### src/rtl/gpr_pkg.sv
// Shared constants and types for the GPR writeback scheduler slice.
package gpr_pkg;
    localparam int REG_ADDR_W = 5;
    localparam int NUM_REGS   = 32;

    typedef enum logic {
        SRC_ALU = 1'b0,
        SRC_MEM = 1'b1
    } wb_src_t;
endpackage

### src/rtl/gpr_wb_scheduler_rr_arb2.sv
// Two-way round-robin arbiter: req/gnt bit 0 is the ALU, bit 1 the load unit.
module rr_arb2
    import gpr_pkg::*;
(
    input  logic       clk,
    input  logic       rstn,
    input  logic [1:0] req,
    output logic [1:0] gnt
);

    wb_src_t last_gnt;

    // On contention the source that did not win most recently goes first.
    always_comb begin
        gnt = 2'b00;
        if (req[0] && (!req[1] || last_gnt == SRC_MEM))
            gnt[0] = 1'b1;
        else if (req[1])
            gnt[1] = 1'b1;
    end

    always_ff @(posedge clk or negedge rstn) begin
        if (!rstn)
            last_gnt <= SRC_MEM;
        else if (gnt[1])
            last_gnt <= SRC_MEM;
        else if (gnt[0])
            last_gnt <= SRC_ALU;
    end

endmodule

### src/rtl/gpr_wb_scheduler.sv
// Register scoreboard plus single-port writeback scheduler for the ALU and load unit.
module gpr_wb_scheduler
    import gpr_pkg::*;
#(
    parameter int WordSize = 32
) (
    input  logic                  clk,
    input  logic                  rstn,
    input  logic                  iss_valid,
    input  logic [REG_ADDR_W-1:0] iss_rd,
    input  logic [REG_ADDR_W-1:0] iss_rs1,
    input  logic [REG_ADDR_W-1:0] iss_rs2,
    output logic                  iss_stall,
    input  logic                  alu_valid,
    input  logic [REG_ADDR_W-1:0] alu_rd,
    input  logic [WordSize-1:0]   alu_data,
    output logic                  alu_ready,
    input  logic                  mem_valid,
    input  logic [REG_ADDR_W-1:0] mem_rd,
    input  logic [WordSize-1:0]   mem_data,
    output logic                  mem_ready,
    output logic                  wbe,
    output logic [REG_ADDR_W-1:0] rdn,
    output logic [WordSize-1:0]   rdd,
    output logic [NUM_REGS-1:0]   busy,
    output logic                  err
);

    logic [NUM_REGS-1:0]   busy_q;
    logic [NUM_REGS-1:0]   busy_nxt;
    logic [1:0]            gnt;
    logic                  iss_acc;
    logic                  wb_acc;
    logic [REG_ADDR_W-1:0] wb_rd;
    logic [WordSize-1:0]   wb_data;
    logic                  wbe_p1;
    logic [REG_ADDR_W-1:0] rdn_p1;
    logic [WordSize-1:0]   rdd_p1;
    logic                  err_q;

    rr_arb2 u_arb (
        .clk  (clk),
        .rstn (rstn),
        .req  ({mem_valid, alu_valid}),
        .gnt  (gnt)
    );

    assign alu_ready = gnt[0];
    assign mem_ready = gnt[1];
    assign wb_acc    = gnt[0] | gnt[1];
    assign wb_rd     = gnt[1] ? mem_rd   : alu_rd;
    assign wb_data   = gnt[1] ? mem_data : alu_data;

    // busy_q[0] is never set, so register 0 cannot cause a hazard.
    assign iss_stall = iss_valid & (busy_q[iss_rs1] | busy_q[iss_rs2] | busy_q[iss_rd]);
    assign iss_acc   = iss_valid & ~iss_stall;

    // Clear on writeback first, then set on issue, so a same-edge set wins.
    always_comb begin
        busy_nxt = busy_q;
        if (wb_acc)
            busy_nxt[wb_rd] = 1'b0;
        if (iss_acc && iss_rd != '0)
            busy_nxt[iss_rd] = 1'b1;
        busy_nxt[0] = 1'b0;
    end

    always_ff @(posedge clk or negedge rstn) begin
        if (!rstn) begin
            busy_q <= '0;
            err_q  <= 1'b0;
        end else begin
            busy_q <= busy_nxt;
            if (wb_acc && wb_rd != '0 && !busy_q[wb_rd])
                err_q <= 1'b1;
        end
    end

    // p1: registered register-file write port, address/data hold when idle
    always_ff @(posedge clk or negedge rstn) begin
        if (!rstn) begin
            wbe_p1 <= 1'b0;
            rdn_p1 <= '0;
            rdd_p1 <= '0;
        end else begin
            wbe_p1 <= wb_acc && wb_rd != '0;
            if (wb_acc && wb_rd != '0) begin
                rdn_p1 <= wb_rd;
                rdd_p1 <= wb_data;
            end
        end
    end

    assign wbe  = wbe_p1;
    assign rdn  = rdn_p1;
    assign rdd  = rdd_p1;
    assign busy = busy_q;
    assign err  = err_q;

endmodule
### config.mk
export PLATFORM = asap7
export DESIGN_NAME = gpr_wb_scheduler
export DESIGN_NICKNAME = d
export VERILOG_FILES = /design/src/rtl/gpr_pkg.sv /design/src/rtl/gpr_wb_scheduler_rr_arb2.sv /design/src/rtl/gpr_wb_scheduler.sv
export SDC_FILE = /design/constraint.sdc
export NUM_CORES = 1
export LEC_CHECK = 0
export BUFFER_PORTS_ARGS = -buffer_cell BUFx3_ASAP7_75t_R
export CAP_MARGIN = 20
export CORE_UTILIZATION = 49
export CORNER = TC
export DETAILED_ROUTE_END_ITERATION = 10
export PLACE_DENSITY = 0.85
export RECOVER_POWER = 100
export SYNTH_ARGS = -nofsm -noshare
export SYNTH_HDL_FRONTEND = slang
export SYNTH_HIERARCHICAL = 1
export SYNTH_MINIMUM_KEEP_SIZE = 0
export SYNTH_SLANG_ARGS = --single-unit
### constraint.sdc
# times in ps, capacitances in fF
create_clock -name clk -period 390 [get_ports clk]
set_clock_uncertainty 10 [all_clocks]
set_input_delay 78 -clock clk [delete_from_list [all_inputs] [get_ports clk]]
set_output_delay 78 -clock clk [all_outputs]
set_load 5 [all_outputs]
==> run_results.csv, run 1 <==
group,metric,value,unit
setup_path,cp_slowest_stage_delay,83,ps
status,outcome,"finished with violations",
drt,routed_wl,2.05,mm
setup_path,critPathLaunch,"busy[3]",
global_routing,overflow,0,
clock_tree,tritoncts,"built",
global_routing,grt_pass1_wl,3.22,mm
floorplanning,start_util,0.500,
logic_synthesis,synth_seq_cells,71,
job,cap_violations,0,
drt,dr_total_vias,7075,
power,powerDensity,11900,nW/um^2
drt,wl_m2,606,um
drt,wl_per_cell,2.02,um
drt,wl_m4,306,um
timing,tightest_slew,309,ps
setup_path,critPathBufInv,1,
setup_path,endpoint_kind,"output pin",
setup_path,rr_startpoint,"busy[3]",
drt,drc,0,
global_routing,grt_usage,0.118,
floorplanning,die-area,213,um^2
timing,fmax,2.20,GHz
timing,slew_viol_final,0,
finish,final_cell_mix,"158 x BUFx3, 88 x INVx1",
timing,worst_slack,-64.0,ps
finish,nNetsFinal,1013,
clock_tree,ctsRootBufferMaster,"BUFx4",
timing,timing.final.crit_share,1.16,
floorplanning,rows,46,
finish,n_fill_cell,800,
setup_path,worst-setup-path-type,"flop to output pin",
setup_path,critical-path-slowest-cell,"DFFASRHQNx1",
setup_path,cp_max_fo,5,
timing,slew_headroom,0.0359,
logic_synthesis,async_flop_share,1.00,
finish,utilization,0.664,
finish,ff_latch_area,26.9,um^2
placement,io_buffers,166,
setup_path,path_cells,"NAND2x1 -> OA211x2 -> OA211x2 -> OR4x1 -> OR4x1 -> OA21x2 -> BUFx4f",
timing,setup_tns,-64.0,ps
floorplanning,ioPinCount,168,
drt,m3_length,1.02,mm
finish,multiInputGateArea,43.3,um^2
timing,hold_viol,0,
timing,period_needed,454,ps
finish,antenna_cells,0,
worst_hold_path,hp-class,"input pin to flop",
logic_synthesis,synth_seq_area_share,0.346,
placement,gp_congestion,0.607,
placement,dp_hpwl,1.64,mm
placement,post-place-ws,-37.1,ps
floorplanning,die_h,14.6,um
setup_path,crit_required,302,ps
logic_synthesis,ys_types,34,
clock_tree,clock-sinks,71,
setup_path,crit_arrival,366,ps
drt,final_antenna_net_count,0,
worst_hold_path,min_from,"alu_valid",
global_routing,grt_max_degree,63,
floorplanning,die_x,14.6,um
global_routing,first_global_vias,6612,
clock_tree,clkLatencyLatePin,65,ps
logic_synthesis,yosys_warnings,33,
timing,setup_viol,1,
drt,drt_iter0_drc,224,
clock_tree,clockBufferDepth,2,
power,leakage,78.0,nW
logic_synthesis,synth-main-ff-cell,"DFFASRHQNx1",
finish,syn2layout_area_growth,32.7,%
clock_tree,numCtsBuffers,9,
drt,via_per_inst,6.96,
status,violations,"setup timing",
finish,layout_commonest_cell,"BUFx3",
logic_synthesis,syn_area_per_cell,0.122,um^2
setup_path,crit_family,"compound AO/OA/AOI/OAI gates",
finish,drive_gt1_frac,0.496,
logic_synthesis,syn-instance-count,638,
drt,drt_first_pass_iters,4,
power,max-vdd-ir-drop,3.30,mV
clock_tree,htreeDepth,3,
clock_tree,cts.clk_slew.worst_paths,24,ps
power,p_total,1.23,mW
timing,hold_slack,25.1,ps
setup_path,startpoint_type,"flop",
timing,rsz0062_at_grt,"yes",
clock_tree,cts_hold_buf,0,
floorplanning,core-area,156,um^2
logic_synthesis,synth_area,77.9,um^2
-- where the power goes --
part | internal [mW] | leakage (nW) | switching (mW) | total (mW)
clock network | 0.0676 | 2.17 | 0.0848 | 0.152
logic | 0.328 | 63.0 | 0.387 | 0.715
registers | 0.297 | 12.8 | 0.0667 | 0.364
total | 0.693 | 78.0 | 0.538 | 1.23
-- registers in the layout (all words and copies together), names as in the netlist --
signal and count:
rdn 5, err 1, wbe 1, rdd 32
u_arb/last_gnt 1, busy 31
-- metal layers --
layer,vias up,share of wire,track usage
M1,2657,-,-
M6,0,0,0
M2,3675,0.30,0.243
M7,-,0,0
M4,122,0.15,0.0454
M3,621,0.50,0.239
M5,0,0.056,0.0468
-- tightest hold or removal path, stage by stage --
cell and delay (ps):
BUFx3 14, NAND2x2 8, OA21x2 16
-- logic make-up after synthesis --
| logic type | share of synthesized area |
|---|---|
| other | 0.00169 |
| flip-flops | 0.346 |
| AO/OA/AOI/OAI | 0.318 |
| buffers and inverters | 0.100 |
| AND/OR/NAND/NOR | 0.234 |
-- through the flow --
| stage | std cells | area, um^2 |
|---|---|---|
| 3_3_place_gp | 996 | 102 |
| 3_5_place_dp | 996 | 102 |
| 4_1_cts | 1014 | 104 |
| 6_report | 1016 | 103 |
| 5_1_grt | 1016 | 103 |
| 2_1_floorplan | 707 | 81.4 |
-- cells in the mapped netlist, types with 2 or more instances --
library cell | number | share of area
AND2x2 | 44 | 0.049
AND3x1 | 12 | 0.013
AND4x1 | 4 | 0.0052
AND5x1 | 2 | 0.0030
AO211x2 | 3 | 0.0090
AO21x1 | 71 | 0.080
AO22x1 | 2 | 0.0034
AO32x1 | 2 | 0.0030
AOI21x1 | 5 | 0.0075
BUFx2 | 33 | 0.031
BUFx3 | 6 | 0.0067
BUFx6f | 4 | 0.0075
DFFASRHQNx1 | 71 | 0.35
INVx1 | 88 | 0.049
NAND2x1 | 62 | 0.070
NOR2x1 | 2 | 0.0022
NOR3x1 | 4 | 0.0082
OA211x2 | 62 | 0.093
OA21x2 | 45 | 0.059
OAI21x1 | 38 | 0.057
OR2x2 | 35 | 0.039
OR3x1 | 16 | 0.018
OR4x1 | 12 | 0.016
OR5x1 | 4 | 0.0060
TIEHIx1 | 2 | 0.0011
-- area by class of cell --
class | instances | area share
clock buffer | 11 | 0.0126
inverter | 89 | 0.0378
tie | 72 | 0.0305
multi-input combinational | 430 | 0.419
timing repair buffer | 246 | 0.208
clock inverter | 5 | 0.00649
tap | 92 | 0.0260
sequential | 71 | 0.260
-- timing repair --
action	in CTS	in global routing
gates resized for setup	1	1
setup endpoints to repair	1	12
pin swaps	0	2
setup buffers	2	2
-- path summary, 6_finish.rpt --
check | endpoint | slack (ps) | cells after the start
worst max register to register | busy[13] | 13 | 8
min in group asynchronous | rdd[17] | 47 | 1
max in group asynchronous | rdd[2] | 162 | 2
worst max-delay path | iss_stall | -64 | 7
worst min register to register | err | 46 | 1
worst min-delay path | u_arb/last_gnt | 25 | 3
Power figures use the tool's default switching activity.
==> run 2, diff against run 1 <==
--- a/config.mk
+++ b/config.mk
@@ -17,3 +17,4 @@
 export SYNTH_HIERARCHICAL = 1
 export SYNTH_MINIMUM_KEEP_SIZE = 0
 export SYNTH_SLANG_ARGS = --single-unit
+export TNS_END_PERCENT = 1
==> constraint.sdc (replaced) <==
# times in ps, capacitances in fF
create_clock -name clk -period 390 [get_ports clk]
set_clock_uncertainty 10 [all_clocks]
set_input_delay 78 -clock clk [delete_from_list [all_inputs] [get_ports clk]]
set_output_delay 78 -clock clk [all_outputs]
set_load 1 [all_outputs]
==> run 2 against run 1 <==
The run still ends with setup timing unresolved. Core utilization increased by 0.47 points. Sequential share of layout area decreased by 0.18 points. Flip-flop and latch count unchanged. Combinational power decreased by 12%. Largest cell class unchanged. Setup slack improved by 9.1 ps. Global-route usage decreased by 0.061 points. Fmax increased by 2.0%. Clock power about the same. Critical endpoint unchanged. Cell count increased by 1.1%. Non-clock buffer count increased by 11.
==> run_results.csv, run 2 (synthesis results as in run 1) <==
group,metric,value,unit
worst_hold_path,hp-class,"input pin to flop",
timing,slew_viol_final,0,
drt,final_antenna_net_count,0,
setup_path,cp_max_fo,4,
clock_tree,cts.clk_slew.worst_paths,25,ps
timing,tightest_slew,273,ps
finish,n_fill_cell,863,
drt,wl_per_cell,1.99,um
setup_path,crit_arrival,357,ps
timing,rsz0062_at_grt,"yes",
timing,hold_viol,0,
job,cap_violations,0,
floorplanning,die-area,213,um^2
status,outcome,"finished with violations",
finish,drive_gt1_frac,0.503,
setup_path,worst-setup-path-type,"flop to output pin",
setup_path,r2r_end,"busy[21]",
setup_path,endpoint_kind,"output pin",
setup_path,rr_startpoint,"busy[3]",
finish,nNetsFinal,1024,
setup_path,crit_required,302,ps
clock_tree,ctsRootBufferMaster,"BUFx4",
placement,dp_hpwl,1.62,mm
clock_tree,clock-sinks,71,
drt,drt_first_pass_iters,4,
finish,final_cell_mix,"180 x BUFx3, 86 x INVx1, 71 x AO21x1, 71 x DFFASRHQNx1, 71 x TIEHIx1",
drt,drt_iter0_drc,236,
floorplanning,rows,46,
clock_tree,clockBufferDepth,2,
global_routing,grt_usage,0.117,
global_routing,grt_max_degree,58,
finish,syn2layout_area_growth,33.6,%
finish,finalInstanceArea,104,um^2
timing,slew_headroom,0.146,
drt,drc,0,
floorplanning,core-area,156,um^2
clock_tree,numCtsBuffers,9,
finish,largest_reg_flops,32,
drt,via_per_inst,6.95,
worst_hold_path,worstHoldPathCells,3,
status,violations,"setup timing",
timing,period_needed,445,ps
setup_path,startpoint_type,"flop",
clock_tree,clkLatencyLatePin,64,ps
drt,dr_total_vias,7142,
global_routing,grt_pass1_wl,3.19,mm
placement,io_buffers,166,
timing,fmax,2.25,GHz
clock_tree,htreeDepth,3,
power,p_total,1.14,mW
power,leakage,79.4,nW
timing,setup_tns,-55.3,ps
drt,routed_wl,2.05,mm
floorplanning,die_x,14.6,um
timing,setup_viol,2,
floorplanning,start_util,0.500,
setup_path,rrSetupSlack,-0.3,ps
floorplanning,ioPinCount,168,
timing,worst_slack,-55.0,ps
placement,postPlaceCellArea,101,um^2
global_routing,overflow,0,
worst_hold_path,min_to,"u_arb/last_gnt",
global_routing,first_global_vias,6584,
finish,utilization,0.669,
placement,gp_congestion,0.601,
finish,antenna_cells,0,
worst_hold_path,min_from,"alu_valid",
clock_tree,tritoncts,"built",
finish,layout_commonest_cell,"BUFx3",
power,powerDensity,11000,nW/um^2
power,max-vdd-ir-drop,2.69,mV
floorplanning,die_h,14.6,um
placement,post-place-ws,-30.3,ps
setup_path,rr_worst_depth,10,
timing,timing.final.crit_share,1.14,
[run 2: layout make-up]
type,instances,area (um^2),share of cell area
repair buffers,257,22.5,0.216
well taps,92,2.68,0.0258
flip-flops and latches,71,26.9,0.259
clock buffers,11,1.30,0.0125
tie cells,72,3.15,0.0303
multi-input cells,430,43.1,0.415
inverters,89,3.94,0.0378
clock inverters,5,0.481,0.00462
[run 2: worst max-delay path, cell delays in order, from the launching register on]
cell	delay [ps]
DFFASRHQNx1	78
BUFx3	27
NAND2x1	8
OA211x2	40
OR3x1	27
AND5x1	21
OR4x1	45
OA21x2	29
BUFx3	18
[run 2: repair_timing]
item / 4_1_cts / 5_1_grt
pin swaps: 0 / 9
setup buffers: 14 / 9
setup endpoints to repair: 37 / 23
hold buffers: 0 / 0
resized for setup: 1 / 2
[run 2: worst max-delay path by stage]
stage | start | to | slack, ps | depth (start not counted)
2_1_floorplan | iss_rd[2] | busy[21] | -7 | 9
3_3_place_gp | iss_rd[1] | iss_stall | -30 | 9
3_5_place_dp | iss_rd[1] | iss_stall | -30 | 9
4_1_cts | busy[3] | iss_stall | -54 | 7
5_1_grt | busy[3] | iss_stall | -64 | 8
6_report | busy[3] | iss_stall | -55 | 8
[run 2: report_power, final]
part	leakage, nW	total (mW)	internal [mW]	switching (mW)
clock network	2.21	0.153	0.0680	0.0847
logic	64.4	0.630	0.347	0.283
registers	12.8	0.359	0.297	0.0620
total	79.4	1.14	0.712	0.430
[run 2: through the flow]
step | hold WS [ps] | std cells
after CTS | 22.2 | 1018
after detailed placement | 47.9 | 988
after global routing | 19.3 | 1027
final | 22.8 | 1027
after floorplan | 41.3 | 707
after global placement | 48.0 | 988
[run 2: metal layers]
| layer | part of all wire | track usage | wire (um) |
|---|---|---|---|
| M7 | 0 | 0 | 0 |
| M5 | 0.059 | 0.0466 | 120 |
| M2 | 0.31 | 0.244 | 634 |
| M4 | 0.14 | 0.0391 | 287 |
| M3 | 0.49 | 0.241 | 1010 |
| M6 | 0 | 0 | 0 |
==> run 3, diff against run 2 <==
--- a/config.mk
+++ b/config.mk
@@ -5,12 +5,13 @@
 export SDC_FILE = /design/constraint.sdc
 export NUM_CORES = 1
 export LEC_CHECK = 0
-export BUFFER_PORTS_ARGS = -buffer_cell BUFx3_ASAP7_75t_R
+export ABC_AREA = 1
 export CAP_MARGIN = 20
-export CORE_UTILIZATION = 49
+export CORE_UTILIZATION = 56
 export CORNER = TC
 export DETAILED_ROUTE_END_ITERATION = 10
-export PLACE_DENSITY = 0.85
+export DONT_BUFFER_PORTS = 1
+export PLACE_DENSITY = 0.83
 export RECOVER_POWER = 100
 export SYNTH_ARGS = -nofsm -noshare
 export SYNTH_HDL_FRONTEND = slang
==> run 3 against run 2 <==
The flow finishes with violations (slew limit). Clock power is 16% lower. Power shrank 13%. Count of clock-buffer cells in the layout down 1. Sequential share of layout area increased by 4.1 points. Register-to-register slack improved by 17 ps. Combinational power shrank 19%. First-iteration DRC count fell by 48%. Critical path type unchanged. Die area decreased by 6.0%. Fmax increased by 17%. Routed wire length fell by 3.3%. Area after synthesis rose by 6.4%.
==> run_results.csv, run 3 <==
group,metric,value,unit
logic_synthesis,yosys_warnings,33,
setup_path,worst-setup-path-type,"flop to output pin",
placement,post-place-ws,9.90,ps
status,violations,"slew limit",
power,leakage,58.5,nW
timing,rsz0062_at_grt,"yes",
logic_synthesis,synth_seq_cells,71,
placement,postPlaceCellArea,86.0,um^2
timing,worst_slack,8.31,ps
clock_tree,clock-sinks,71,
floorplanning,core-area,144,um^2
power,powerDensity,11000,nW/um^2
drt,via_per_inst,7.38,
timing,hold_slack,9.69,ps
clock_tree,ctsRootBufferMaster,"BUFx4",
setup_path,cp-endpoint,"iss_stall",
power,p_total,0.991,mW
timing,slew_headroom,-0.0675,
floorplanning,rows,44,
setup_path,cp_max_fo,4,
timing,timing.final.crit_share,0.979,
logic_synthesis,synth_area,82.8,um^2
global_routing,grt_usage,0.120,
placement,io_buffers,0,
drt,drc,0,
global_routing,overflow,0,
clock_tree,clkLatencyLatePin,64,ps
logic_synthesis,synth_top_area_frac,0.325,
drt,wl_per_cell,2.27,um
setup_path,crit_required,302,ps
finish,layout_commonest_cell,"AO21x1",
placement,gp_congestion,0.635,
finish,finalInstanceArea,89.8,um^2
timing,fmax,2.62,GHz
finish,final_cell_mix,"117 x AO21x1, 116 x NAND2x1, 71 x AND2x2, 71 x DFFASRHQNx1, 71 x TIEHIx1",
timing,setup_tns,0,ps
timing,period_needed,382,ps
logic_synthesis,synth_seq_area_share,0.325,
floorplanning,die-area,201,um^2
setup_path,rrSetupSlack,17,ps
drt,routed_wl,1.98,mm
power,max-vdd-ir-drop,2.52,mV
status,outcome,"finished with violations",
global_routing,grt_max_degree,72,
drt,dr_total_vias,6443,
timing,slew_viol_final,72,
timing,tightest_slew,342,ps
setup_path,rr_startpoint,"u_arb/last_gnt",
setup_path,critPathLaunch,"busy[24]",
global_routing,grt_pass1_wl,3.01,mm
clock_tree,cts.clk_slew.worst_paths,25,ps
setup_path,endpoint_kind,"output pin",
logic_synthesis,syn-instance-count,704,
drt,wl_m4,305,um
clock_tree,clockBufferDepth,2,
setup_path,rr_worst_depth,11,
timing,setup_viol,0,
clock_tree,htreeDepth,3,
finish,n_fill_cell,722,
global_routing,first_global_vias,6024,
setup_path,r2r_end,"rdd[4]",
worst_hold_path,hp-class,"input pin to flop",
logic_synthesis,async_flop_share,1.00,
timing,hold_viol,0,
logic_synthesis,synth_common_cells,"117 x AO21x1, 116 x NAND2x1, 96 x INVx1",
setup_path,crit_arrival,294,ps
drt,final_antenna_net_count,0,
floorplanning,ioPinCount,168,
drt,wl_m2,567,um
drt,drt_first_pass_iters,4,
clock_tree,tritoncts,"built",
finish,nNetsFinal,875,
job,cap_violations,0,
floorplanning,die_x,14.2,um
logic_synthesis,yosys.area.top_type,"DFFASRHQNx1",
logic_synthesis,synth.most_common_cell,"AO21x1",
clock_tree,numCtsBuffers,9,
placement,dp_hpwl,1.55,mm
finish,antenna_cells,0,
floorplanning,die_h,14.2,um
finish,largest_reg_flops,32,
finish,drive_gt1_frac,0.213,
logic_synthesis,synth.area.top_cells,"DFFASRHQNx1 32%, AO21x1 12%, NAND2x1 12%, OAI21x1 8.4%, AND2x2 7.5%",
setup_path,startpoint_type,"flop",
logic_synthesis,syn_area_per_cell,0.118,um^2
logic_synthesis,synth-main-ff-cell,"DFFASRHQNx1",
finish,syn2layout_area_growth,8.43,%
floorplanning,start_util,0.576,
logic_synthesis,ys_types,28,
drt,drt_iter0_drc,123,
drt,m3_length,988,um
-- run 3: cell type report --
cell class / instances / area (um^2) / share of cell area
Timing Repair Buffer: 38 / 3.41 / 0.0380
Multi-Input combinational cell: 487 / 47.3 / 0.527
Clock buffer: 10 / 0.991 / 0.0110
Sequential cell: 71 / 26.9 / 0.300
Clock inverter: 5 / 0.423 / 0.00471
Tie cell: 72 / 3.15 / 0.0351
Inverter: 102 / 5.04 / 0.0562
Tap cell: 88 / 2.57 / 0.0286
-- run 3: critical path: stages (launching register included) --
cell	delay, ps
DFFASRHQNx1	76
INVx2	27
NAND2x1	14
AOI21x1	16
OAI21x1	12
NAND2x1	15
NOR2x1	13
NAND2x1	18
NOR3x1	19
AOI21x1	17
-- run 3: worst min path at each step --
stage                         start  cells after the start  slack (ps)        endpoint
final                     alu_valid                      2          10  u_arb/last_gnt
after global placement          err                      1          47             err
after CTS                 mem_valid                      2         0.2  u_arb/last_gnt
after floorplan                rstn                      0          41  u_arb/last_gnt
after global routing      alu_valid                      2           5  u_arb/last_gnt
after detailed placement        err                      1          48             err
-- run 3: per-stage QoR --
step | util | cells
global route | 0.625 | 873
CTS | 0.619 | 862
global placement | 0.598 | 835
floorplan | - | 773
detailed placement | 0.598 | 835
finish | 0.625 | 873
-- run 3: layer usage --
layer | share of wire | vias to the layer above | track usage
M1 | - | 2340 | -
M2 | 0.29 | 3349 | 0.239
M3 | 0.50 | 607 | 0.251
M4 | 0.15 | 147 | 0.0506
M5 | 0.060 | 0 | 0.0471
M6 | 0 | 0 | 0
M7 | 0 | - | 0
-- run 3: timing repair --
action                     in CTS  in global routing
setup buffers                  10                 10
pin swaps                       2                  2
setup endpoints to repair       1                  2
gates cloned                    0                  0
hold endpoints to repair       72                  1
hold buffers                    2                  1
-- run 3: report_power, final --
group	switching (mW)	leakage, nW	internal [mW]
Clock	0.0791	1.63	0.0501
Sequential	0.0575	12.4	0.291
Combinational	0.312	44.5	0.200
Total	0.449	58.5	0.542
-- run 3: logic make-up after synthesis --
group	synth area share
other cells	0.00158
flops	0.325
buf+inv	0.102
simple gates	0.255
compound gates	0.316
